The PDK used here is ASAP7 with modified .lib files: the timing, capacitance and power values were changed, while the .lef, .gds and wire RC files are unchanged. All results below are for the modified .lib, and differ from what the original PDK gives.

<file path="src/rtl/ppfifo_2_axi_stream_pkg.sv">
// Shared Ping Pong FIFO definitions used by the PPFIFO stream reader and writer.
package ppfifo_2_axi_stream_pkg;

  localparam int PPFIFO_SIZE_W = 24;

  typedef enum logic [1:0] {
    IDLE    = 2'd0,
    READY   = 2'd1,
    RELEASE = 2'd2
  } ppfifo_state_e;

endpackage

</file>
<file path="src/rtl/ppfifo_2_axi_stream_axi_out_reg.sv">
// Single-entry AXI stream output register: loads on a FIFO pop, holds while
// the consumer stalls, drains when the consumer accepts and nothing new arrives.
module axi_out_reg #(
  parameter int DATA_WIDTH = 32
) (
  input  logic                  clk,
  input  logic                  rst,
  input  logic                  load,
  input  logic [DATA_WIDTH-1:0] load_data,
  input  logic                  load_last,
  input  logic                  ready,
  output logic                  valid,
  output logic [DATA_WIDTH-1:0] data,
  output logic                  last
);

  logic [DATA_WIDTH-1:0] data_p0;
  logic                  last_p0;
  logic                  vld_p0;

  // stage p0: output beat register
  always_ff @(posedge clk) begin
    if (rst) begin
      vld_p0  <= 1'b0;
      last_p0 <= 1'b0;
      data_p0 <= '0;
    end else if (load) begin
      vld_p0  <= 1'b1;
      last_p0 <= load_last;
      data_p0 <= load_data;
    end else if (vld_p0 && ready) begin
      vld_p0  <= 1'b0;
      last_p0 <= 1'b0;
    end
  end

  assign valid = vld_p0;
  assign data  = data_p0;
  assign last  = last_p0;

endmodule

</file>
<file path="src/rtl/ppfifo_2_axi_stream.sv">
// Drains Ping Pong FIFO read blocks onto an AXI stream, one packet per block,
// with TLAST on the final word of each block.
module ppfifo_2_axi_stream
  import ppfifo_2_axi_stream_pkg::*;
#(
  parameter int DATA_WIDTH = 32
) (
  input  logic                     clk,
  input  logic                     rst,
  output logic                     o_ppfifo_clk,
  input  logic                     i_ppfifo_rdy,
  output logic                     o_ppfifo_act,
  input  logic [PPFIFO_SIZE_W-1:0] i_ppfifo_size,
  output logic                     o_ppfifo_stb,
  input  logic [DATA_WIDTH-1:0]    i_ppfifo_data,
  output logic                     o_axi_valid,
  input  logic                     i_axi_ready,
  output logic [DATA_WIDTH-1:0]    o_axi_data,
  output logic [DATA_WIDTH/8-1:0]  o_axi_keep,
  output logic                     o_axi_last
);

  ppfifo_state_e            state, state_nxt;
  logic [PPFIFO_SIZE_W-1:0] r_size, size_nxt;
  logic [PPFIFO_SIZE_W-1:0] r_count, count_nxt;
  logic                     act_nxt;
  logic                     stb;
  logic                     blk_done;
  logic                     last_word;

  assign o_ppfifo_clk = clk;
  assign o_axi_keep   = '1;

  assign blk_done  = (r_count == r_size);
  assign last_word = (r_count == (r_size - PPFIFO_SIZE_W'(1)));
  // Pop only when the output register is empty or being drained this cycle.
  assign stb = (state == READY) && (r_count < r_size) &&
               (!o_axi_valid || i_axi_ready);
  assign o_ppfifo_stb = stb;

  always_comb begin
    state_nxt = state;
    size_nxt  = r_size;
    count_nxt = r_count;
    act_nxt   = o_ppfifo_act;
    unique case (state)
      IDLE: begin
        act_nxt = 1'b0;
        if (i_ppfifo_rdy && !o_ppfifo_act) begin
          act_nxt   = 1'b1;
          size_nxt  = i_ppfifo_size;
          count_nxt = '0;
          state_nxt = READY;
        end
      end
      READY: begin
        if (stb) begin
          count_nxt = r_count + PPFIFO_SIZE_W'(1);
        end
        // Leave on the final pop so the block is released without a dead cycle.
        if (blk_done || (stb && last_word)) begin
          state_nxt = RELEASE;
        end
      end
      RELEASE: begin
        act_nxt   = 1'b0;
        state_nxt = IDLE;
      end
      default: begin
        act_nxt   = 1'b0;
        state_nxt = IDLE;
      end
    endcase
  end

  always_ff @(posedge clk) begin
    if (rst) begin
      state        <= IDLE;
      o_ppfifo_act <= 1'b0;
      r_size       <= '0;
      r_count      <= '0;
    end else begin
      state        <= state_nxt;
      o_ppfifo_act <= act_nxt;
      r_size       <= size_nxt;
      r_count      <= count_nxt;
    end
  end

  axi_out_reg #(
    .DATA_WIDTH(DATA_WIDTH)
  ) u_axi_out_reg (
    .clk      (clk),
    .rst      (rst),
    .load     (stb),
    .load_data(i_ppfifo_data),
    .load_last(last_word),
    .ready    (i_axi_ready),
    .valid    (o_axi_valid),
    .data     (o_axi_data),
    .last     (o_axi_last)
  );

endmodule
</file>
<file path="config.mk">
export PLATFORM = asap7
export DESIGN_NAME = ppfifo_2_axi_stream
export DESIGN_NICKNAME = d
export VERILOG_FILES = /design/src/rtl/ppfifo_2_axi_stream_pkg.sv /design/src/rtl/ppfifo_2_axi_stream_axi_out_reg.sv /design/src/rtl/ppfifo_2_axi_stream.sv
export SDC_FILE = /design/constraint.sdc
export NUM_CORES = 1
export LEC_CHECK = 0
export ABC_AREA = 1
export BUFFER_PORTS_ARGS = -buffer_cell BUFx4_ASAP7_75t_R
export CORE_AREA = 1 1 15.7 15.9
export CORNER = TC
export CTS_BUF_LIST = BUFx4_ASAP7_75t_R BUFx8_ASAP7_75t_R
export CTS_CLUSTER_DIAMETER = 40
export DETAILED_ROUTE_END_ITERATION = 12
export DIE_AREA = 0 0 16.7 16.9
export PLACE_DENSITY = 0.61
export SLEW_MARGIN = 20
export SYNTH_ARGS = -nofsm -noshare
export SYNTH_HDL_FRONTEND = slang
export SYNTH_HIERARCHICAL = 1
export SYNTH_MINIMUM_KEEP_SIZE = 0
export SYNTH_SLANG_ARGS = --single-unit
export TC_NLDM_LIB_FILES = /design/modified/asap7sc7p5t_AO_RVT_TT_nldm_211120.lib /design/modified/asap7sc7p5t_INVBUF_RVT_TT_nldm_220122.lib /design/modified/asap7sc7p5t_OA_RVT_TT_nldm_211120.lib /design/modified/asap7sc7p5t_SIMPLE_RVT_TT_nldm_211120.lib /design/modified/asap7sc7p5t_SEQ_RVT_TT_nldm_220123.lib
</file>
<file path="constraint.sdc">
# times in ps, capacitances in fF
create_clock -name clk -period 710 [get_ports clk]
set_input_delay 35.5 -clock clk [delete_from_list [all_inputs] [get_ports clk]]
set_output_delay 35.5 -clock clk [all_outputs]
set_load 2 [all_outputs]
</file>
<file path="asap7_excerpts/config.mk">
# Some lines of asap7/config.mk
# The design's config.mk overrides what is set with ?=.
export DONT_USE_CELLS          = *x1p*_ASAP7* *xp*_ASAP7*
export DONT_USE_CELLS          += SDF* ICG*
export MIN_ROUTING_LAYER       ?= M2
export MIN_CLK_ROUTING_LAYER   ?= M4
export MAX_ROUTING_LAYER       ?= M7
</file>
<file path="asap7_excerpts/tech.lef">
# Some lines of asap7/lef/asap7_tech_1x_201209.lef
LAYER M1
  TYPE ROUTING ;
  DIRECTION VERTICAL ;
  PITCH 0.036 ;
  WIDTH 0.018 ;
END M1
LAYER M2
  TYPE ROUTING ;
  DIRECTION HORIZONTAL ;
  WIDTH 0.018 ;
  PITCH 0.045 0.036 ;
END M2
LAYER M3
  TYPE ROUTING ;
  DIRECTION VERTICAL ;
  PITCH 0.036 ;
  WIDTH 0.018 ;
END M3
LAYER M4
  TYPE ROUTING ;
  DIRECTION HORIZONTAL ;
  PITCH 0.048 ;
  WIDTH 0.024 ;
END M4
LAYER M5
  TYPE ROUTING ;
  DIRECTION VERTICAL ;
  PITCH 0.048 ;
  WIDTH 0.024 ;
END M5
LAYER M6
  TYPE ROUTING ;
  DIRECTION HORIZONTAL ;
  PITCH 0.064 ;
  WIDTH 0.032 ;
END M6
LAYER M7
  TYPE ROUTING ;
  DIRECTION VERTICAL ;
  PITCH 0.064 ;
  WIDTH 0.032 ;
  TYPE ROUTING ;
  DIRECTION VERTICAL ;
END M7
# Some lines of asap7/lef/asap7sc7p5t_28_R_1x_220121a.lef
SITE asap7sc7p5t
  CLASS CORE ;
  SIZE 0.054 BY 0.270 ;
END asap7sc7p5t
</file>
<file path="asap7_excerpts/setRC.tcl">
# Some lines of asap7/setRC.tcl
# kohm/um and fF/um, for estimates until the routed wires are extracted.
set_layer_rc -layer M2 -resistance 4.62311E-02 -capacitance 1.84542E-01
set_layer_rc -layer M3 -resistance 3.63251E-02 -capacitance 1.53955E-01
set_layer_rc -layer M4 -resistance 2.03083E-02 -capacitance 1.89434E-01
set_layer_rc -layer M5 -resistance 1.93005E-02 -capacitance 1.71593E-01
set_layer_rc -layer M6 -resistance 1.18619E-02 -capacitance 1.76146E-01
set_layer_rc -layer M7 -resistance 1.25311E-02 -capacitance 1.47030E-01
set_wire_rc -signal -resistance 3.23151E-02 -capacitance 1.73323E-01
set_wire_rc -clock -resistance 5.13971E-02 -capacitance 1.44549E-01
</file>
<file path="asap7_excerpts/modified/cells.lib">
/* modified .lib: these are not the original PDK's values */
/* An excerpt, not the whole library; the values are the modified ones that the flow read. It holds,
   for a selection of cell families, the type with the most instances after synthesis of the first
   run. The tables are samples, cut to their first index points. All files have the units and
   conditions of the first. Other cells, attributes and tables are omitted. */
/* /design/modified/asap7sc7p5t_AO_RVT_TT_nldm_211120.lib (modified) */
library (asap7sc7p5t_AO_RVT_TT_nldm_211120) {
  delay_model : table_lookup;
  capacitive_load_unit (1,ff);
  leakage_power_unit : "1pW";
  time_unit : "1ps";
  voltage_unit : "1V";
  nom_voltage : 0.7;
  lu_table_template (delay_template_7x7_x1) {
    variable_1 : input_net_transition;
    variable_2 : total_output_net_capacitance;
  }
  power_lut_template (power_template_7x7_x1) {
    variable_1 : input_transition_time;
    variable_2 : total_output_net_capacitance;
  }
  cell (AOI21x1_ASAP7_75t_R) {
    area : 0.11664;
    leakage_power () {
      value : 223.448;
    }
    pin (Y) {
      direction : output;
      function : "(!A1 * !B) + (!A2 * !B)";
      max_capacitance : 23.04;
      timing () {
        related_pin : "A1";
        timing_sense : negative_unate;
        timing_type : combinational;
        cell_rise (delay_template_7x7_x1) {
          index_1 ("5, 10");
          index_2 ("0.36, 0.72, 1.44");
          values ( \
            "8.96415, 10.6406, 13.8617", \
            "10.3324, 11.9929, 15.2334" \
          );
        }
      }
      internal_power () {
        related_pin : "B";
        when : "(!A1 * !A2)";
        rise_power (power_template_7x7_x1) {
          index_1 ("5, 10, 20");
          index_2 ("0.36, 0.72, 1.44");
          values ( \
            "0.240974, 0.244724, 0.249299", \
            "0.235516, 0.24018, 0.244399", \
            "0.235267, 0.23521, 0.236673" \
          );
        }
      }
    }
    pin (A1) {
      direction : input;
      capacitance : 1.11252;
      rise_capacitance : 1.09883;
      fall_capacitance : 1.11252;
    }
    pin (A2) {
      direction : input;
      capacitance : 0.963289;
      rise_capacitance : 0.963289;
      fall_capacitance : 0.962465;
    }
    pin (B) {
      direction : input;
      capacitance : 1.13437;
      rise_capacitance : 1.13437;
      fall_capacitance : 1.1324;
    }
  }
}
/* /design/modified/asap7sc7p5t_INVBUF_RVT_TT_nldm_220122.lib (modified) */
library (asap7sc7p5t_INVBUF_RVT_TT_nldm_211120) {
  lu_table_template (delay_template_7x7_x1) {
    variable_1 : input_net_transition;
    variable_2 : total_output_net_capacitance;
  }
  cell (BUFx2_ASAP7_75t_R) {
    area : 0.0729;
    leakage_power () {
      value : 196.453;
    }
    pin (Y) {
      direction : output;
      function : "A";
      max_capacitance : 92.16;
      timing () {
        related_pin : "A";
        timing_sense : positive_unate;
        timing_type : combinational;
        cell_rise (delay_template_7x7_x1) {
          index_1 ("5, 10");
          index_2 ("1.44, 2.88");
          values ( \
            "28.7937, 34.4311", \
            "31.8162, 37.3351" \
          );
        }
      }
    }
    pin (A) {
      direction : input;
      capacitance : 0.486194;
      rise_capacitance : 0.486194;
      fall_capacitance : 0.486149;
    }
  }
  cell (INVx1_ASAP7_75t_R) {
    area : 0.04374;
    leakage_power () {
      value : 77.2498;
    }
    pin (Y) {
      direction : output;
      function : "!A";
      max_capacitance : 46.08;
      timing () {
        related_pin : "A";
        timing_sense : negative_unate;
        timing_type : combinational;
        cell_rise (delay_template_7x7_x1) {
          index_1 ("5, 10, 20");
          index_2 ("0.72, 1.44, 2.88");
          values ( \
            "7.87415, 11.219, 17.7561", \
            "9.91727, 13.2421, 19.7367", \
            "13.2162, 17.4062, 24.1276" \
          );
        }
      }
    }
    pin (A) {
      direction : input;
      capacitance : 0.700519;
      rise_capacitance : 0.700519;
      fall_capacitance : 0.700201;
    }
  }
}
/* /design/modified/asap7sc7p5t_OA_RVT_TT_nldm_211120.lib (modified) */
library (asap7sc7p5t_OA_RVT_TT_nldm_211120) {
  lu_table_template (delay_template_7x7_x1) {
    variable_1 : input_net_transition;
    variable_2 : total_output_net_capacitance;
  }
  cell (OA21x2_ASAP7_75t_R) {
    area : 0.10206;
    leakage_power () {
      value : 257.842;
    }
    pin (Y) {
      direction : output;
      function : "(A1 * B) + (A2 * B)";
      max_capacitance : 92.16;
      timing () {
        related_pin : "A1";
        timing_sense : positive_unate;
        timing_type : combinational;
        cell_rise (delay_template_7x7_x1) {
          index_1 ("5, 10");
          index_2 ("1.44, 2.88, 5.76");
          values ( \
            "31.973, 37.5633, 47.2661", \
            "34.2784, 39.8649, 49.5556" \
          );
        }
      }
    }
    pin (A1) {
      direction : input;
      capacitance : 0.660074;
      rise_capacitance : 0.651103;
      fall_capacitance : 0.660074;
    }
    pin (A2) {
      direction : input;
      capacitance : 0.69602;
      rise_capacitance : 0.69487;
      fall_capacitance : 0.69602;
    }
    pin (B) {
      direction : input;
      capacitance : 0.681458;
      rise_capacitance : 0.681458;
      fall_capacitance : 0.672482;
    }
  }
}
/* /design/modified/asap7sc7p5t_SIMPLE_RVT_TT_nldm_211120.lib (modified) */
library (asap7sc7p5t_SIMPLE_RVT_TT_nldm_211120) {
  lu_table_template (delay_template_7x7_x1) {
    variable_1 : input_net_transition;
    variable_2 : total_output_net_capacitance;
  }
  power_lut_template (power_template_7x7_x1) {
    variable_1 : input_transition_time;
    variable_2 : total_output_net_capacitance;
  }
  cell (AND3x1_ASAP7_75t_R) {
    area : 0.08748;
    leakage_power () {
      value : 101.768;
    }
    pin (Y) {
      direction : output;
      function : "(A * B * C)";
      max_capacitance : 46.08;
      timing () {
        related_pin : "A";
        timing_sense : positive_unate;
        timing_type : combinational;
        cell_rise (delay_template_7x7_x1) {
          index_1 ("5, 10, 20");
          index_2 ("0.72, 1.44");
          values ( \
            "27.379, 32.107", \
            "28.9988, 33.7859", \
            "32.5814, 37.2309" \
          );
        }
      }
    }
    pin (A) {
      direction : input;
      capacitance : 0.760784;
      rise_capacitance : 0.759942;
      fall_capacitance : 0.760784;
    }
    pin (B) {
      direction : input;
      capacitance : 0.713389;
      rise_capacitance : 0.713389;
      fall_capacitance : 0.69802;
    }
    pin (C) {
      direction : input;
      capacitance : 0.712454;
      rise_capacitance : 0.712454;
      fall_capacitance : 0.695667;
    }
  }
  cell (MAJx2_ASAP7_75t_R) {
    area : 0.13122;
    leakage_power () {
      value : 198.607;
    }
    pin (Y) {
      direction : output;
      function : "(A * B) + (A * C) + (B * C)";
      max_capacitance : 92.16;
      timing () {
        related_pin : "A";
        timing_sense : positive_unate;
        timing_type : combinational;
        cell_rise (delay_template_7x7_x1) {
          index_1 ("5, 10");
          index_2 ("1.44, 2.88");
          values ( \
            "37.071, 43.6492", \
            "39.5945, 46.1596" \
          );
        }
      }
    }
    pin (A) {
      direction : input;
      capacitance : 0.525904;
      rise_capacitance : 0.525584;
      fall_capacitance : 0.525904;
    }
    pin (B) {
      direction : input;
      capacitance : 0.992385;
      rise_capacitance : 0.984518;
      fall_capacitance : 0.992385;
    }
    pin (C) {
      direction : input;
      capacitance : 0.843929;
      rise_capacitance : 0.843929;
      fall_capacitance : 0.843197;
    }
  }
  cell (NAND2x1_ASAP7_75t_R) {
    area : 0.08748;
    leakage_power () {
      value : 90.3231;
    }
    pin (Y) {
      direction : output;
      function : "(!A) + (!B)";
      max_capacitance : 46.08;
      timing () {
        related_pin : "A";
        timing_sense : negative_unate;
        timing_type : combinational;
        cell_rise (delay_template_7x7_x1) {
          index_1 ("5, 10");
          index_2 ("0.72, 1.44");
          values ( \
            "14.7355, 18.9446", \
            "17.1713, 21.5187" \
          );
        }
      }
      internal_power () {
        related_pin : "B";
        rise_power (power_template_7x7_x1) {
          index_1 ("5, 10");
          index_2 ("0.72, 1.44, 2.88");
          values ( \
            "0.162872, 0.169351, 0.174598", \
            "0.156464, 0.16154, 0.167412" \
          );
        }
      }
    }
    pin (A) {
      direction : input;
      capacitance : 1.23773;
      rise_capacitance : 1.23773;
      fall_capacitance : 1.19246;
    }
    pin (B) {
      direction : input;
      capacitance : 1.23791;
      rise_capacitance : 1.23605;
      fall_capacitance : 1.23791;
    }
  }
  cell (NOR2x1_ASAP7_75t_R) {
    area : 0.08748;
    leakage_power () {
      value : 106.682;
    }
    pin (Y) {
      direction : output;
      function : "(!A * !B)";
      max_capacitance : 46.08;
      timing () {
        related_pin : "A";
        timing_sense : negative_unate;
        timing_type : combinational;
        cell_rise (delay_template_7x7_x1) {
          index_1 ("5, 10, 20");
          index_2 ("0.72, 1.44, 2.88");
          values ( \
            "15.4786, 20.1577, 29.3757", \
            "17.9862, 22.7023, 31.9682", \
            "21.9677, 27.2155, 36.5311" \
          );
        }
      }
    }
    pin (A) {
      direction : input;
      capacitance : 0.991346;
      rise_capacitance : 0.954106;
      fall_capacitance : 0.991346;
    }
    pin (B) {
      direction : input;
      capacitance : 1.00701;
      rise_capacitance : 1.00701;
      fall_capacitance : 1.00456;
    }
  }
  cell (OR2x2_ASAP7_75t_R) {
    area : 0.08748;
    leakage_power () {
      value : 127.658;
    }
    pin (Y) {
      direction : output;
      function : "(A) + (B)";
      max_capacitance : 92.16;
      timing () {
        related_pin : "A";
        timing_sense : positive_unate;
        timing_type : combinational;
        cell_rise (delay_template_7x7_x1) {
          index_1 ("5, 10, 20");
          index_2 ("1.44, 2.88");
          values ( \
            "31.7732, 37.5668", \
            "34.8027, 40.6237", \
            "40.5855, 46.3313" \
          );
        }
      }
    }
    pin (A) {
      direction : input;
      capacitance : 0.506717;
      rise_capacitance : 0.495458;
      fall_capacitance : 0.506717;
    }
    pin (B) {
      direction : input;
      capacitance : 0.520764;
      rise_capacitance : 0.520764;
      fall_capacitance : 0.519559;
    }
  }
  cell (TIEHIx1_ASAP7_75t_R) {
    area : 0.04374;
    leakage_power () {
      value : 1.49062;
    }
    pin (H) {
      direction : output;
      function : "1";
    }
  }
  cell (XNOR2x2_ASAP7_75t_R) {
    area : 0.16038;
    leakage_power () {
      value : 314.594;
    }
    pin (Y) {
      direction : output;
      function : "(A * B) + (!A * !B)";
      max_capacitance : 92.16;
      timing () {
        related_pin : "A";
        timing_sense : positive_unate;
        timing_type : combinational;
        when : "B";
        cell_rise (delay_template_7x7_x1) {
          index_1 ("5, 10");
          index_2 ("1.44, 2.88, 5.76");
          values ( \
            "34.1865, 39.956, 49.8639", \
            "35.989, 41.7577, 51.6676" \
          );
        }
      }
    }
    pin (A) {
      direction : input;
      capacitance : 0.87539;
      rise_capacitance : 0.871554;
      fall_capacitance : 0.87539;
    }
    pin (B) {
      direction : input;
      capacitance : 0.846313;
      rise_capacitance : 0.846313;
      fall_capacitance : 0.752193;
    }
  }
}
/* /design/modified/asap7sc7p5t_SEQ_RVT_TT_nldm_220123.lib (modified) */
library (asap7sc7p5t_SEQ_RVT_TT_nldm_220123) {
  lu_table_template (delay_template_7x7) {
    variable_1 : input_net_transition;
    variable_2 : total_output_net_capacitance;
  }
  power_lut_template (passive_power_template_7x1) {
    variable_1 : input_transition_time;
  }
  cell (DFFHQNx1_ASAP7_75t_R) {
    area : 0.2916;
    leakage_power () {
      value : 222.845;
    }
    pin (QN) {
      direction : output;
      function : "IQN";
      max_capacitance : 46.08;
      timing () {
        related_pin : "CLK";
        timing_sense : non_unate;
        timing_type : rising_edge;
        cell_rise (delay_template_7x7) {
          index_1 ("5, 10, 20");
          index_2 ("0.72, 1.44, 2.88");
          values ( \
            "71.735, 79.1905, 91.3332", \
            "74.3753, 81.8392, 93.9845", \
            "79.3605, 86.8266, 98.9705" \
          );
        }
      }
    }
    pin (CLK) {
      direction : input;
      capacitance : 0.579178;
      rise_capacitance : 0.57885;
      fall_capacitance : 0.579178;
      internal_power () {
        when : "(!D * !QN)";
        fall_power (passive_power_template_7x1) {
          index_1 ("5, 10");
          values ( \
            "0.430378, 0.427804" \
          );
        }
      }
    }
    pin (D) {
      direction : input;
      capacitance : 0.681763;
      rise_capacitance : 0.681763;
      fall_capacitance : 0.677961;
    }
    ff (IQN,IQNN) {
      clocked_on : "CLK";
      next_state : "!D";
    }
  }
}
</file>
Results with the modified .lib:
==> Word level (Yosys, flattened, before mapping) <==
Cells that the tools add are included.
{ "totals": {"elab_cells": 42, "register_bits": 85, "in_bits": 60} }
{ "classes": {"eq_ne": 6, "addsub": 2, "order_cmp": 1, "n_mux": 11, "n_reduce_logical": 15} }
{ "ops": {"columns": ["operator", "count"], "rows": [
  ["24-bit == test", 2],
  ["24-bit two-way mux", 2],
  ["24-bit one-hot mux with 2 select lines", 1],
  ["24-bit by 1-bit adder with 24-bit output, second input constant", 1],
  ["24-bit less-than comparator", 1],
  ["24-bit by 1-bit subtractor with 24-bit output, second input constant", 1],
  ["1-bit logical AND", 5],
  ["1-bit two-way mux", 4],
  ["2-bit two-way mux", 2],
  ["2-bit != test, second input constant", 2],
  ["2-bit one-hot mux with 2 select lines", 1],
  ["2-bit AND reduction", 2],
  ["2-bit nonzero test", 2],
  ["3-bit AND reduction", 1],
  ["2-bit by 1-bit == test with 1-bit output, second input constant", 1],
  ["1-bit zero test", 2],
  ["2-bit zero test", 1],
  ["1-bit logical OR", 2],
  ["2-bit by 1-bit != test with 1-bit output, second input constant", 1],
  ["1-bit one-hot mux with 2 select lines", 1]
]} }

==> Depth between registers and ports, before layout <==
Gate-level depths: netlist of the first run.
{ "logic_depth": {"word_depth": 7, "mapped_depth": 15, "depth_no_buf": 14} }

==> Cells and area by module <==
Netlist of the first run, hierarchy kept.
{ "modules_own_cells": {"columns": ["mod", "cells_each", "area_per_inst_um2", "instances", "seq_area_each_um2"], "rows": [
  ["ppfifo_2_axi_stream", 511, 59.691, 1, 14.872],
  ["axi_out_reg", 184, 25.107, 1, 9.914]
]} }

==> Cells and area after synthesis of the first run, for the excerpt's cell types <==
{ "synth_cells_by_type": {"columns": ["cell", "count", "area_um2"], "rows": [
  ["INVx1", 114, 4.986],
  ["NAND2x1", 90, 7.873],
  ["DFFHQNx1", 85, 24.786],
  ["AOI21x1", 85, 9.914],
  ["AND3x1", 46, 4.024],
  ["OA21x2", 44, 4.491],
  ["NOR2x1", 33, 2.887],
  ["BUFx2", 24, 1.750],
  ["XNOR2x2", 19, 3.047],
  ["MAJx2", 8, 1.050],
  ["OR2x2", 2, 0.175],
  ["TIEHIx1", 1, 0.044],
  ["other types (25)", 144, 19.770],
  ["all cells", 695, 84.797]
]} }

Results with the modified .lib:
==> results of run 1 <==
-- where the power goes --
group | total (mW) | switching [mW] | internal (mW)
Combinational | 0.156 | 0.0929 | 0.0632
Sequential | 0.130 | 0.0127 | 0.118
Clock | 0.0846 | 0.0599 | 0.0247
-- metal layers --
layer / part of all wire / wire (um) / GRT usage / vias up
M1: - / - / - / 2597
M2: 0.43 / 769 / 0.190 / 3332
M3: 0.47 / 836 / 0.157 / 300
M4: 0.081 / 146 / 0.0197 / 36
M5: 0.022 / 39 / 0.0208 / 0
M6: 0 / 0 / 0 / 0
M7: 0 / 0 / 0 / -
-- layout make-up --
cell class,count,area (um2),area share
Clock inverter,6,0.452,0.00433
Multi-Input combinational cell,450,49.6,0.475
Timing Repair Buffer,230,19.8,0.189
Tap cell,108,3.15,0.0302
Tie cell,4,0.175,0.00168
Clock buffer,11,1.12,0.0108
Sequential cell,85,24.8,0.237
Inverter,116,5.31,0.0508
-- sequential cells by signal, indices dropped and copies added, names as in the netlist --
register             count
u_axi_out_reg/data      32
r_count                 24
r_size                  24
state                    2
o_ppfifo_act             1
u_axi_out_reg/last       1
u_axi_out_reg/valid      1
-- synthesized netlist by cell type, drive strengths merged, types with 2 or more instances --
master,number
AO31,2
AOI21,85
NAND3,6
AND5,2
OAI21,3
OR2,2
AND3,46
NAND2,118
MAJ,8
NOR2,35
AND2,22
AO21,19
XNOR2,21
OA21,44
XOR2,13
AOI211,12
BUF,43
AND4,6
DFFHQN,85
INV,116
-- logic make-up (layout without fill, tap and decap cells) --
kind of cell | count (synthesis) | after routing
and+or+nand+nor | 237 | 237
AOI/OAI and AO/OA | 171 | 171
buffers and inverters | 159 | 363
DFF | 85 | 85
xor gates and xnor gates | 34 | 34
adders and majority gates | 8 | 8
other | 1 | 4
-- worst min-delay path by stage --
stage,end,slack [ps],cells past startpoint,from
after global placement,o_ppfifo_clk,71,1,clk
after CTS,u_axi_out_reg/data[11],11,5,i_ppfifo_data[11]
after floorplan,u_axi_out_reg/data[29],44,2,i_ppfifo_data[29]
final,u_axi_out_reg/data[11],17,5,i_ppfifo_data[11]
after global routing,u_axi_out_reg/data[11],10,5,i_ppfifo_data[11]
after detailed placement,o_ppfifo_clk,71,1,clk
-- critical path: cells and delay by family, from the launching register on --
| family | cells | cell delay, ps |
|---|---|---|
| buffers and inverters | 3 | 171 |
| and+or+nand+nor | 2 | 127 |
| AOI/OAI and AO/OA | 4 | 125 |
| DFF | 1 | 100 |
-- stage by stage --
stage | instance area (um2) | worst slack, ps
global placement | 93.4 | 108
global route | 104 | 5.67
CTS | 104 | 24.6
detailed placement | 93.4 | 104
finish | 104 | 29.4
floorplan | 84.9 | 164
==> flow_summary.json, run 1 <==
{
  "synth-seq-cells": 85,
  "power_per_standard_cell_area_nw_per_um2": 3560,
  "worst_setup_hold_path_clk_slew_ps": 51,
  "part_of_the_yosys_area_used_for_sequential_elements": 0.292,
  "synth_top_area_share": 0.292,
  "mostFrequentLayoutCells": "BUFx2, INVx1, BUFx4",
  "post_synth_xor_area_fraction": 0.0646,
  "post_drt_via_cell_ratio": 6.20,
  "grt_max_degree": 36,
  "timing.critical_path.to": "o_ppfifo_stb",
  "synth_area_leader_cell": "DFFHQNx1",
  "wl_per_cell_um": 1.77,
  "timing.final.crit_period_ps": 681,
  "leakagePower_nw": 124,
  "critical_path.max_fanout": 9,
  "fin_cells": 1010,
  "drv_cap": 0,
  "final_common_cell": "BUFx2",
  "synth.lib_cells_used.distinct": 37,
  "drc": 0,
  "hold_buf_cts": 131,
  "fmax_mhz": 1470,
  "slowest_delay_ps": 100,
  "die_y_um": 16.9,
  "utilization": 0.489,
  "finish.net_count": 957,
  "design.die.area_um2": 282,
  "number_of_warnings_issued_by_yosys": 33,
  "crit_path_start_kind": "flip-flop",
  "number_of_iterations_in_the_first_detailed_routing_pass": 3,
  "whs_ps": 17.5,
  "floorplan.die.width_um": 16.7,
  "insertion_delay_ps": 118,
  "worst_voltage_drop_across_the_vdd_grid_uv": 1170,
  "slew_limit_fails": 0,
  "compound_gate_portion_of_the_synthesized_area": 0.235,
  "fillers": 1128,
  "p_total_mw": 0.371,
  "synthFlopType": "DFFHQNx1",
  "antennaDiodeCount": 0,
  "floorplan.io_pins": 101,
  "setup_tns_ps": 0,
  "syn-instance-count": 695,
  "run_status": "finished, final reports clean",
  "hp-class": "in2reg",
  "global_route_wire_length_before_repair_mm": 2.92,
  "core_region_area_um2": 213,
  "share_of_synthesized_registers_carrying_an_async_set_or_reset": 0,
  "htreeDepth": 3,
  "dp_cells": 863,
  "groute.usage.overall": 0.0796,
  "timing.setup.critical_path_class": "reg2out",
  "drt-total-wl_mm": 1.79,
  "number_of_cts_inserted_buffers": 9,
  "min_period_over_period": 0.959,
  "worstMarginPinSlew_ps": 213,
  "synth-simple-area-share": 0.273,
  "detailed_route_via_count": 6265,
  "combinational_family_with_the_most_area_after_synthesis": "simple AND/OR/NAND/NOR gates",
  "post_synth.cell_area_avg_um2": 0.122,
  "detail-route-antenna-nets": 0,
  "timing.rr.end": "u_axi_out_reg/data[20]",
  "cts_buffer_depth": 2,
  "cts_post_setup_buffers_inserted": 0,
  "arrival_ps": 645,
  "crit_slowest_cell": "DFFHQNx1",
  "final_layout_size_suffix_gt1_frac": 0.435,
  "placementRows": 54,
  "port_buffers": 96,
  "tritoncts": "built",
  "final-setup-viol-count": 0,
  "rr_worst_depth": 12,
  "globalplace.congestion": 0.561,
  "detail_route.iter0.violations": 56,
  "clock-skew-final_ps": 8.06,
  "slew_headroom": 0.335,
  "quantity_of_gates_resized_following_cts": 0,
  "timing.critical_path.required_ps": 675,
  "grt_setup_unrepaired": "no",
  "timing.reg2reg.setup_slack_ps": 39,
  "grt_overflow_total": 0,
  "synthTopCellsByArea": "DFFHQNx1, AOI21x1, NAND2x1, INVx1, OA21x2",
  "origin_of_the_worst_setup_path": "state[1]",
  "worstSetupEndpointType": "output pin",
  "crit_chain": "INVx1 -> NOR2x2 -> INVx1 -> AO221x1 -> AO21x1 -> AO21x1 -> AOI21x1 -> AND2x2 -> BUFx4",
  "place.detailed.hpwl_mm": 1.32,
  "number_of_global_route_vias_before_repair": 6121,
  "timing.final.hold_violations": 0,
  "yosys.area_share.adder": 0.0124,
  "flow.area_growth_from_synthesis_pct": 23.1,
  "r2r_start": "state[1]",
  "floorplan.initialDensity": 0.397,
  "cts_root_buf": "BUFx4",
  "netlist_area_um2": 84.8
}
Power figures use the tool's default switching activity.
==> run 2: changes to the inputs <==
- CORE_AREA: 1 1 15.7 15.9 -> 1 1 15.4 15.6
- DIE_AREA: 0 0 16.7 16.9 -> 0 0 16.4 16.6
- SYNTH_HIERARCHICAL: 1 -> default
- SYNTH_MINIMUM_KEEP_SIZE: 0 -> default
Results with the modified .lib:
==> run 2 against run 1 <==
Effect of this change:
- combinational power grew 15%
- clock power grew 3.0%
- critical path depth shrank 1
- sequential share of layout area grew 0.37 points
- count of clock-buffer cells in the layout is the same
- sequential power is essentially flat
- fmax grew 3.2%
- non-clock buffer count grew 8
==> flow_summary.json, run 2 <==
{
  "drt-total-wl_mm": 1.88,
  "post_synth.cell_area_avg_um2": 0.119,
  "grt_max_degree": 38,
  "drc": 0,
  "cp.buffers_inverters": 2,
  "detail-route-antenna-nets": 0,
  "groute.usage.overall": 0.0852,
  "critPathMostFrequentCell": "AND2x2",
  "timing.reg2reg.setup_slack_ps": 65,
  "share_of_synthesized_registers_carrying_an_async_set_or_reset": 0,
  "synth_top_area_share": 0.304,
  "clock-skew-final_ps": 8.81,
  "floorplan.io_pins": 101,
  "post_drt_via_cell_ratio": 6.43,
  "final_layout_size_suffix_gt1_frac": 0.480,
  "synth.lib_cells_used.distinct": 34,
  "slew_headroom": 0.264,
  "worst_voltage_drop_across_the_vdd_grid_uv": 1010,
  "die_y_um": 16.6,
  "cell_family_with_the_largest_share_of_critical_path_delay": "simple AND/OR/NAND/NOR gates",
  "timing.final.hold_violations": 0,
  "detail_route.iter0.violations": 115,
  "slowest_delay_ps": 117,
  "final-setup-viol-count": 0,
  "number_of_warnings_issued_by_yosys": 1,
  "place.detailed.hpwl_mm": 1.40,
  "mostFrequentLayoutCells": "BUFx2, INVx1, OA21x2, BUFx4, DFFHQNx1",
  "timing.critical_path.required_ps": 675,
  "setup_tns_ps": 0,
  "worstMarginPinSlew_ps": 235,
  "slew_limit_fails": 0,
  "synth_area_leader_cell": "DFFHQNx1",
  "critical_path.max_fanout": 11,
  "flow.area_growth_from_synthesis_pct": 26.2,
  "number_of_cts_inserted_buffers": 9,
  "cts_buffer_depth": 2,
  "timing.setup.critical_path_class": "reg2out",
  "placementRows": 53,
  "crit_chain": "XNOR2x2 -> AND2x2 -> NAND2x2 -> NOR2x1 -> AND2x2 -> AOI211x1 -> BUFx6f -> BUFx4",
  "final_common_cell": "BUFx2",
  "grt_setup_unrepaired": "no",
  "fmax_mhz": 1520,
  "detailed_route_via_count": 6445,
  "floorplan.initialDensity": 0.397,
  "syn-instance-count": 687,
  "drv_cap": 0,
  "yosysMostFrequentCell": "INVx1",
  "netlist_top_cells_count": "INVx1, OA21x2, DFFHQNx1",
  "run_status": "finished, final reports clean",
  "timing.final.crit_period_ps": 659,
  "grt_overflow_total": 0,
  "power_per_standard_cell_area_nw_per_um2": 3880,
  "netlist_area_um2": 81.5,
  "synthTopCellsByArea": "DFFHQNx1, OA21x2, AOI21x1, NAND2x1, INVx1",
  "tritoncts": "built",
  "insertion_delay_ps": 120,
  "hp-class": "in2reg",
  "arrival_ps": 624,
  "rr_worst_depth": 10,
  "part_of_the_yosys_area_used_for_sequential_elements": 0.304,
  "worst_setup_hold_path_clk_slew_ps": 53,
  "timing.rr.end": "r_count[14]",
  "crit_path_start_kind": "flip-flop",
  "synthFlopType": "DFFHQNx1",
  "htreeDepth": 3,
  "core_region_area_um2": 206,
  "crit_slowest_cell": "DFFHQNx1",
  "worstHoldStart": "rst",
  "number_of_global_route_vias_before_repair": 6279,
  "synth-seq-cells": 85,
  "p_total_mw": 0.400,
  "cts_root_buf": "BUFx4",
  "floorplan.die.width_um": 16.4,
  "globalplace.congestion": 0.579,
  "global_route_wire_length_before_repair_mm": 3.00,
  "port_buffers": 96,
  "min_period_over_period": 0.929,
  "number_of_iterations_in_the_first_detailed_routing_pass": 3,
  "leakagePower_nw": 125,
  "wl_per_cell_um": 1.87,
  "worstSetupEndpointType": "output pin",
  "largest_reg_flops": 32,
  "finish.net_count": 952,
  "timing.hold.worst_endpoint": "state[0]",
  "antennaDiodeCount": 0,
  "design.die.area_um2": 272,
  "cell_count_of_the_worst_hold_path": 3,
  "r2r_start": "r_count[21]"
}
[run 2: cell types whose count changed after synthesis, moves of 12 or more]
cell | before | now
NAND2x1 | 90 | 57
NOR2x1 | 33 | 45
AOI21x1 | 85 | 52
OA21x2 | 44 | 106
NAND2x2 | 28 | 1
[run 2: worst max-delay path by stage]
| stage | start | to | depth (start not counted) |
|---|---|---|---|
| after floorplan | r_count[18] | r_count[8] | 12 |
| after global placement | r_count[20] | r_count[20] | 10 |
| after detailed placement | r_count[20] | r_count[2] | 10 |
| after CTS | r_size[15] | r_count[4] | 10 |
| after global routing | r_count[21] | o_ppfifo_stb | 8 |
| final | r_count[21] | o_ppfifo_stb | 8 |
[run 2: cells by family (layout without fill, tap and decap cells)]
| kind of cell | count (synthesis) | count (layout) | share of synthesized area |
|---|---|---|---|
| adders and majority gates | 5 | 5 | 0.00805 |
| AOI/OAI and AO/OA | 205 | 205 | 0.278 |
| DFF | 85 | 85 | 0.304 |
| and+or+nand+nor | 200 | 200 | 0.232 |
| other | 1 | 4 | 0.000537 |
| xor gates and xnor gates | 30 | 30 | 0.0590 |
| buffers and inverters | 161 | 368 | 0.118 |
[run 2: repair_timing]
action,in CTS,in global routing
gates resized for setup,4,2
gates cloned,0,1
setup endpoints to repair,1,18
hold buffers,116,0
hold endpoints to repair,67,0
setup buffers,0,13
pin swaps,0,0
[run 2: where the power goes]
part           switching [mW]  total, mW  internal, mW
Clock                  0.0619     0.0871        0.0252
Combinational           0.101      0.180        0.0793
Sequential             0.0114      0.132         0.121
[run 2: metal layers]
metal  up-vias  track usage  routed length [um]
M1        2626            -                   -
M2        3450        0.192                 749
M3         320        0.165                 891
M4          49       0.0362                 185
M5           0       0.0224                  48
M6           0            0                   0
M7           -            0                   0
[run 2: worst register-to-register path, stage delays in order (launching register included)]
cell and delay, ps:
DFFHQNx1 117, XNOR2x2 81, AND2x2 42, NAND2x2 22, NOR2x1 32, AND2x2 38, AOI211x1 47, NOR2x2 74
BUFx3 90, OR3x1 62, AOI21x1 17
[run 2: layout make-up]
type / count / area [um2]
Tap cell: 106 / 3.09
Timing Repair Buffer: 238 / 21.1
Clock buffer: 11 / 1.12
Clock inverter: 6 / 0.496
Inverter: 113 / 5.06
Fill cell: 1062 / 103
Tie cell: 4 / 0.175
Sequential cell: 85 / 24.8
Multi-Input combinational cell: 440 / 47.1
[run 2: stage by stage]
stage                     cells  hold WS (ps)  setup slack [ps]  instance area, um2   util
after floorplan             690          53.4               168                81.6      -
after global placement      855          70.8              28.5                91.0  0.443
after detailed placement    857          70.8              16.7                91.6  0.446
after CTS                   989          5.03              4.38                 102  0.495
after global routing       1003          5.47              21.9                 103  0.501
final                      1003          7.32              50.6                 103  0.501
==> run 3: changes to the inputs <==
- ABC_AREA: 1 -> 0
- CORE_AREA: 1 1 15.4 15.6 -> 1 1 14.4 14.6
- DIE_AREA: 0 0 16.4 16.6 -> 0 0 15.4 15.6
- PLACE_DENSITY: 0.61 -> default
- PLACE_DENSITY_LB_ADDON: default -> 0.1
Results with the modified .lib:
==> run 3 against run 2 <==
Effect of this change:
- routed wire length fell by 16%
- highest routed layer unchanged
- critical path type is now reg2reg
- combinational power fell by 16%
- count of clock-buffer cells in the layout fell by 1
==> flow_summary.json, run 3 <==
{
  "worstMarginPinSlew_ps": 145,
  "flow.area_growth_from_synthesis_pct": 23.9,
  "wl_per_cell_um": 1.96,
  "crit_path_start_kind": "flip-flop",
  "drt-total-wl_mm": 1.57,
  "drv_cap": 0,
  "origin_of_the_worst_setup_path": "r_count[18]",
  "final-setup-viol-count": 0,
  "worst_voltage_drop_across_the_vdd_grid_uv": 1130,
  "final_common_cell": "BUFx4",
  "number_of_global_route_vias_before_repair": 4828,
  "cts_root_buf": "BUFx4",
  "timing.final.hold_violations": 0,
  "yosysMostFrequentCell": "DFFHQNx1",
  "post_synth.cell_area_avg_um2": 0.126,
  "stdcell_area_um2": 87.5,
  "drc": 0,
  "synthTopCellsByArea": "DFFHQNx1, OA211x2, XNOR2x2, OR2x2, INVx1",
  "netlist_top_cells_count": "DFFHQNx1, INVx1, OA211x2",
  "highest_metal_layer_with_signal_wires": "M5",
  "die_y_um": 15.6,
  "slew_headroom": 0.546,
  "netlist_area_um2": 70.7,
  "largest_reg_flops": 32,
  "synth_area_leader_cell": "DFFHQNx1",
  "synthFlopType": "DFFHQNx1",
  "run_status": "finished, final reports clean",
  "wl_m2_um": 703,
  "synth_top_area_share": 0.351,
  "part_of_the_yosys_area_used_for_sequential_elements": 0.351,
  "post_drt_via_cell_ratio": 6.65,
  "r2r_start": "r_count[18]",
  "placementRows": 50,
  "worstSetupEndpointType": "flip-flop",
  "dpl-instance-area_um2": 82.1,
  "timing.critical_path.required_ps": 808,
  "grt_max_degree": 36,
  "global_route_wire_length_before_repair_mm": 2.41,
  "floorplan.io_pins": 101,
  "number_of_warnings_issued_by_yosys": 1,
  "arrival_ps": 780,
  "number_of_cts_inserted_buffers": 9,
  "synth-seq-cells": 85,
  "worstHoldStart": "i_axi_ready",
  "timing.rr.end": "r_count[22]",
  "antennaDiodeCount": 0,
  "worst_setup_hold_path_clk_slew_ps": 53,
  "mostFrequentLayoutCells": "BUFx4, DFFHQNx1, INVx1",
  "cell_count_of_the_worst_hold_path": 4,
  "detail-route-antenna-nets": 0,
  "port_buffers": 96,
  "leakagePower_nw": 105,
  "htreeDepth": 3,
  "synth.lib_cells_used.distinct": 41,
  "wl_m3_um": 730,
  "floorplan.die.width_um": 15.4,
  "floorplan.initialDensity": 0.392,
  "final_layout_size_suffix_gt1_frac": 0.547,
  "grt_setup_unrepaired": "no",
  "place.detailed.hpwl_mm": 1.16,
  "min_period_over_period": 0.961,
  "timing.hold.worst_endpoint": "u_axi_out_reg.valid",
  "design.die.area_um2": 240,
  "detailed_route_via_count": 5335,
  "slew_limit_fails": 0,
  "globalplace.congestion": 0.559,
  "timing.setup.critical_path_class": "reg2reg",
  "timing.reg2reg.setup_slack_ps": 28,
  "number_of_iterations_in_the_first_detailed_routing_pass": 3,
  "syn-instance-count": 561,
  "dp_cells": 738,
  "setup_tns_ps": 0,
  "critical_path.max_fanout": 12,
  "tritoncts": "built",
  "fmax_mhz": 1470,
  "timing.final.crit_period_ps": 682,
  "rr_worst_depth": 11,
  "fin_cells": 802,
  "finish.net_count": 757,
  "m4_wirelength_um": 92,
  "detail_route.iter0.violations": 79,
  "clock-skew-final_ps": 8.94,
  "power_per_standard_cell_area_nw_per_um2": 4280,
  "grt_overflow_total": 0,
  "insertion_delay_ps": 120,
  "core_region_area_um2": 180,
  "share_of_synthesized_registers_carrying_an_async_set_or_reset": 0,
  "hp-class": "in2reg",
  "groute.usage.overall": 0.0777,
  "cts_buffer_depth": 2
}
## run 3: changes by cell type in the layout (fill, tap and decap cells not counted), moves of 33 or more
cell     delta
INVx1      -33
OA211x2    +69
AOI21x1    -45
NOR2x1     -34
OA21x2     -96
OR2x2      +42
BUFx2      -82
## run 3: worst max path at each step
stage | end | slack, ps | cells past startpoint
finish | r_count[22] | 28 | 11
global route | o_ppfifo_stb | 9 | 10
CTS | o_ppfifo_stb | 7 | 10
detailed placement | r_count[10] | 50 | 9
global placement | r_count[10] | 60 | 9
floorplan | r_count[19] | 64 | 8
## run 3: cell type report
cell class                      instances  area (um2)
Tap cell                              100        2.92
Clock buffer                           10        1.02
Clock inverter                          7       0.598
Inverter                               78        3.44
Sequential cell                        85        24.8
Fill cell                             944        92.5
Timing Repair Buffer                  168        15.9
Multi-Input combinational cell        350        38.7
Tie cell                                4       0.175
## run 3: logic make-up after synthesis
kind of cell,Yosys count,share of synthesized area
AOI/OAI and AO/OA,124,0.202
xor gates and xnor gates,41,0.0935
adders and majority gates,4,0.00743
buffers and inverters,125,0.101
DFF,85,0.351
other,1,0.000619
and+or+nand+nor,181,0.245
## run 3: critical path: stages, from the launching register on
cell and delay (ps):
DFFHQNx1 105, BUFx3 51, XNOR2x2 54, AND2x2 34
AND4x1 50, AND5x1 60, AND2x2 34, OA31x2 45
BUFx3 56, NOR2x1 64, NAND3x1 60, AND3x1 41
## run 3: metrics by stage
step	hold WS [ps]	power (mW)	util	setup WS (ps)
2_1_floorplan	26.1	0.251	-	64.0
3_3_place_gp	70.2	0.287	0.456	59.6
3_5_place_dp	69.8	0.287	0.456	50.0
4_1_cts	1.55	0.372	0.481	7.08
5_1_grt	0.966	0.389	0.486	9.20
6_report	6.62	0.375	0.486	27.6
## run 3: what timing repair did
action	4_1_cts	5_1_grt
cloned	0	2
setup buffers	4	7
gates resized for setup	3	1
pin swaps	1	1
endpoints found under the hold margin	18	1
hold buffers	34	1
setup endpoints to repair	1	1
## run 3: metal layers
| layer | vias to the layer above | GRT usage |
|---|---|---|
| M7 | - | 0 |
| M6 | 0 | 0 |
| M5 | 0 | 0.0210 |
| M4 | 43 | 0.0193 |
| M3 | 242 | 0.150 |
| M2 | 2888 | 0.188 |
| M1 | 2162 | - |
## run 3: power by group
part           leakage, nW  total, mW  internal [mW]  switching, mW
clock                 2.76     0.0876         0.0239         0.0637
combinational         83.7      0.151         0.0768         0.0738
sequential            18.4      0.137          0.125         0.0116
